==> config.mk <==
export PLATFORM = ihp-sg13g2
export DESIGN_NAME = serial_add_ctrl
export DESIGN_NICKNAME = d
export VERILOG_FILES = /design/src/rtl/serial_add_ctrl.sv
export SDC_FILE = /design/constraint.sdc
export NUM_CORES = 1
export LEC_CHECK = 0
export BUFFER_PORTS_ARGS = -buffer_cell sg13g2_buf_1
export CAP_MARGIN = 20
export CORE_ASPECT_RATIO = 1.5
export CORE_MARGIN = 18
export CORE_UTILIZATION = 45
export DETAILED_ROUTE_END_ITERATION = 7
export MAX_ROUTING_LAYER = Metal4
export PLACE_DENSITY = 0.68
export SLEW_MARGIN = 15
export SYNTH_ARGS = -nofsm -noshare
export SYNTH_HDL_FRONTEND = slang
export SYNTH_SLANG_ARGS = --single-unit
==> constraint.sdc <==
create_clock -name clk -period 2.9 [get_ports clk]
set_input_delay 0.145 -clock clk [delete_from_list [all_inputs] [get_ports clk]]
set_output_delay 0.145 -clock clk [all_outputs]
set_load 0.005 [all_outputs]
==> src/rtl/serial_add_ctrl.sv <==
// serial_add_ctrl: bit-serial-by-slice adder controller.
// Adds two W-bit operands plus carry-in three bits per cycle over CHUNKS
// cycles, then pulses done for one cycle and holds the result until the
// next accepted start.
module serial_add_ctrl #(
    parameter  int unsigned CHUNKS = 4,
    localparam int unsigned W      = 3 * CHUNKS
) (
    input  logic         clk,
    input  logic         reset,
    input  logic         start,
    input  logic [W-1:0] a,
    input  logic [W-1:0] b,
    input  logic         cin,
    output logic [W-1:0] sum,
    output logic         cout,
    output logic         busy,
    output logic         done
);

    localparam int unsigned IW = (CHUNKS > 1) ? $clog2(CHUNKS) : 1;
    localparam logic [IW-1:0] LAST = IW'(CHUNKS - 1);

    typedef enum logic [1:0] {
        IDLE = 2'd0,
        RUN  = 2'd1,
        DONE = 2'd2
    } state_t;

    state_t        state_q, state_d;
    logic [W-1:0]  a_q, a_d;
    logic [W-1:0]  b_q, b_d;
    logic          carry_q, carry_d;
    logic [IW-1:0] idx_q, idx_d;
    logic [W-1:0]  sum_q, sum_d;
    logic          cout_q, cout_d;
    logic [3:0]    slice;

    // State and datapath registers; reset clears everything and aborts any run.
    always_ff @(posedge clk) begin
        if (reset) begin
            state_q <= IDLE;
            a_q     <= '0;
            b_q     <= '0;
            carry_q <= 1'b0;
            idx_q   <= '0;
            sum_q   <= '0;
            cout_q  <= 1'b0;
        end else begin
            state_q <= state_d;
            a_q     <= a_d;
            b_q     <= b_d;
            carry_q <= carry_d;
            idx_q   <= idx_d;
            sum_q   <= sum_d;
            cout_q  <= cout_d;
        end
    end

    // Next-state logic and one 3-bit slice addition per RUN cycle.
    always_comb begin
        state_d = state_q;
        a_d     = a_q;
        b_d     = b_q;
        carry_d = carry_q;
        idx_d   = idx_q;
        sum_d   = sum_q;
        cout_d  = cout_q;
        slice   = {1'b0, a_q[3*idx_q +: 3]} + {1'b0, b_q[3*idx_q +: 3]}
                + {3'b000, carry_q};

        case (state_q)
            IDLE: begin
                if (start) begin
                    a_d     = a;
                    b_d     = b;
                    carry_d = cin;
                    sum_d   = '0;
                    cout_d  = 1'b0;
                    idx_d   = '0;
                    state_d = RUN;
                end
            end
            RUN: begin
                sum_d[3*idx_q +: 3] = slice[2:0];
                carry_d             = slice[3];
                if (idx_q == LAST) begin
                    // Index returns to 0 rather than wrapping, so it never
                    // exceeds CHUNKS-1 when CHUNKS is not a power of two.
                    cout_d  = slice[3];
                    idx_d   = '0;
                    state_d = DONE;
                end else begin
                    idx_d = idx_q + 1'b1;
                end
            end
            DONE: begin
                state_d = IDLE;
            end
            default: begin
                state_d = IDLE;
            end
        endcase
    end

    assign sum  = sum_q;
    assign cout = cout_q;
    assign busy = (state_q != IDLE);
    assign done = (state_q == DONE);

endmodule
==> results.cfg <==
[worst_setup_path]
worst-r2r-cell-count = 6
path_cells = buf_1, mux4_1, o21ai_1, a21oi_2, o21ai_1, a221oi_1
critical-path-slowest-cell = mux4_1
cp_data_required_time_ps = 2990
timing.critical_path.arrival_ps = 1590
critical_path.n_buffers_inverters = 1
ff2ff_setup_slack_ps = 1400
worst_r2r_endpoint = cout
cp_num_cells = 6
cp_slowest_stage_delay_ps = 350
rr_startpoint = idx_q[0]
type_of_element_launching_the_critical_path = flip-flop
critPathKind = flip-flop to flip-flop
path_max_fanout = 8
worst_path_dominant_cell_family = compound AO/OA/AOI/OAI gates
critical_path.most_common_cell = o21ai_1
endpoint_class_of_the_critical_path = flip-flop

[sta]
grt_setup_unrepaired = false
layout_min_cycle_time_ps = 1496
fraction_of_the_cycle_the_final_worst_path_needs_pct = 51.59
timing.slew.headroom_pct = 88.92
timing.final.hold_violations = 0
timing.final.max_slew_violations = 0
timing.fmax_mhz = 668.4
finClkSkew_ps = 4.112
setup_violations = 0
worstMarginPinSlew_ps = 277.7
worst_hold_slack_ps = 75.89
drv_fanout = 0
fin_tns_setup_ps = 0

[grt]
antenna_found_initial = 0
grt_pass1_vias = 1804
grt_start_max_net_pins = 9
wire_length_of_the_first_global_routing_pass_um = 11220
overflow_left_after_global_routing = 0
grt_util_all_layers_pct = 8.802

[clocking]
cts.hold.buffers_added = 0
post-cts-setup-buffer-count = 0
cts-htree-levels = 3
clock_latency_ps = 230
clock_tree.buffer_depth = 2
cts.repair.resized = 0
cts_inserted_buffers = 9
cts-root-buf = buf_4
clkTransAtPathRegs_ps = 40
cts_tree = built
cts.sinks = 42

[cells_and_area]
fin_util_pct = 55.66
final_layout_size_suffix_gt1_share_pct = 3.049
syn2layout_area_growth_pct = 19.79
postLayoutCellArea_um2 = 4569
diodes = 0
final_nets = 352

[place]
placedInstanceArea_um2 = 4405
port-buffer-count = 42
detailed_place_hpwl_um = 5458
place_congestion = 0.5867

[floorplan]
num_rows = 29
initial_utilization_pct = 46.46
floorplan.die_area_um2 = 16540
tap-cell-count = 0
core_area_um2 = 8208
boundaryPins = 43
die_y_um = 148.8
dieWidth_um = 111.2

[worst_hold_path]
worst_hold_path_class = input pin to flip-flop
worstHoldStart = b[7]
worst_hold_path.num_cells = 3
timing.hold.worst_endpoint = b_q[7]

[logic_synthesis]
netlist_area_um2 = 3814
synth-seq-area-share_pct = 53.95
synth-compound-area-share_pct = 14.37
synth_top_area_cell = dfrbpq_1
netlist.area_leader.share_pct = 53.95
synth_comb_area_leader = simple AND/OR/NAND/NOR gates
ys_seq_elements = 42
fraction_of_the_mapped_netlist_area_in_simple_logic_gates_pct = 18.79
avgSynthCellArea_um2 = 16.88
post_synth_xor_area_fraction_pct = 2.284
synth.lib_cells_used.distinct = 24
synthesis.instances = 226
synth_mux_area_share_pct = 5.994
cells_taking_the_most_area_after_synthesis = dfrbpq_1, nand2_1, a21oi_1, mux4_1, o21ai_1
ys_warn_count = 1

[power]
switchingPower_w = 0.0001975
p_sw_share_pct = 16.86
static-leakage-power_nw = 234.4
pwr_density_cell_nw_per_um2 = 256.3
comb_power_share_pct = 8.6
share_seq_of_total_power_pct = 70.1
p_clk_share_pct = 21.3
ir_worst_vdd_v = 0.002574
intPower_w = 0.0009733

[routing]
num_vias = 1737
routed_wirelength_normalized_by_instance_count_um = 20.50
drt_first_pass_iters = 6
count_of_antenna_violating_nets_left_after_detailed_routing = 0
drt_iter0_drc = 101
remaining_drc_errors = 0
vias_per_cell = 5.296
routed_wl_um = 6725

[job]
cap_violations = 0

[outcome]
outcome = finished, final reports clean
Yosys cell counts:
cell / count
dfrbpq_1: 42
xnor2_1: 4
nand4_1: 1
nor2_1: 8
or2_1: 3
nand2_1: 65
buf_2: 1
o21ai_1: 21
nand2b_1: 3
nand3b_1: 1
a22oi_1: 1
nor2b_1: 5
a221oi_1: 1
mux4_1: 6
nor3_1: 2
nand3_1: 3
buf_16: 1
and2_1: 2
buf_1: 12
inv_1: 5
tiehi: 1
a21oi_2: 1
a21oi_1: 35
xor2_1: 2
worst max path at each step:
| stage | start | endpoint | slack, ps |
|---|---|---|---|
| after floorplan | idx_q[0] | sum[11] | 1750 |
| after global placement | idx_q[0] | cout | 1430 |
| after detailed placement | idx_q[0] | cout | 1410 |
| after CTS | idx_q[0] | sum[10] | 1390 |
| after global routing | idx_q[0] | sum[10] | 1270 |
| final | idx_q[0] | cout | 1400 |
power by group through the flow:
stage               combinational [W]  sequential, W  clock (W)
floorplan                   0.0000750       0.000827          0
global placement            0.0000994       0.000831          0
detailed placement           0.000101       0.000831          0
CTS                          0.000101       0.000821   0.000261
global route                 0.000115       0.000821   0.000288
finish                       0.000100       0.000821   0.000250
state kept, by name (all words and copies together) (netlist names):
| signal | cells |
|---|---|
| a_q | 12 |
| b_q | 12 |
| sum | 12 |
| idx_q | 2 |
| state_q | 2 |
| carry_q | 1 |
| cout | 1 |
per-stage QoR:
stage | total power, W | setup WS [ps] | std cells
floorplan | 0.0009019 | 1752 | 267
global placement | 0.0009299 | 1431 | 313
detailed placement | 0.0009315 | 1409 | 313
CTS | 0.001183 | 1393 | 328
global route | 0.001224 | 1274 | 328
finish | 0.001171 | 1404 | 328
metal layers:
layer / routed length [µm] / part of all wire, % / track usage (%) / vias up
Metal1: - / - / - / 962
Metal2: 3894 / 58 / 17.71 / 740
Metal3: 2613 / 39 / 8.506 / 35
Metal4: 217 / 3.2 / 0.2932 / 0
Metal5: 0 / 0 / - / -
worst reg2reg max path, stage delays in order (launching register included):
cell and delay (ps):
dfrbpq_1 200, buf_1 260, mux4_1 350, o21ai_1 160, a21oi_2 100, o21ai_1 170, a221oi_1 120
cell families after synthesis:
group,Yosys count
mux,6
compound gates,59
other cells,1
flops,42
xor+xnor,6
simple gates,93
buf+inv,19
cells in the final DEF, fill, tap and decap left out, types with 3 or more instances in the layout:
| cell | instances |
|---|---|
| dfrbpq_1 | 42 |
| tiehi | 42 |
| or2_1 | 3 |
| xnor2_1 | 4 |
| nor2_1 | 8 |
| o21ai_1 | 21 |
| buf_1 | 60 |
| nand3_1 | 3 |
| nand2_1 | 65 |
| nor2b_1 | 5 |
| nand2b_1 | 3 |
| buf_4 | 9 |
| a21oi_1 | 35 |
| inv_1 | 11 |
| mux4_1 | 6 |
final cells by class:
type | instances | area (µm²)
clock buffers | 9 | 130.6
clock inverters | 6 | 32.66
fillers | 505 | 3640
inverters | 5 | 27.22
multi-input cells | 164 | 1580
flip-flops and latches | 42 | 2058
tie cells | 42 | 304.8
repair buffers | 60 | 435.5
Power figures use the tool's default switching activity.
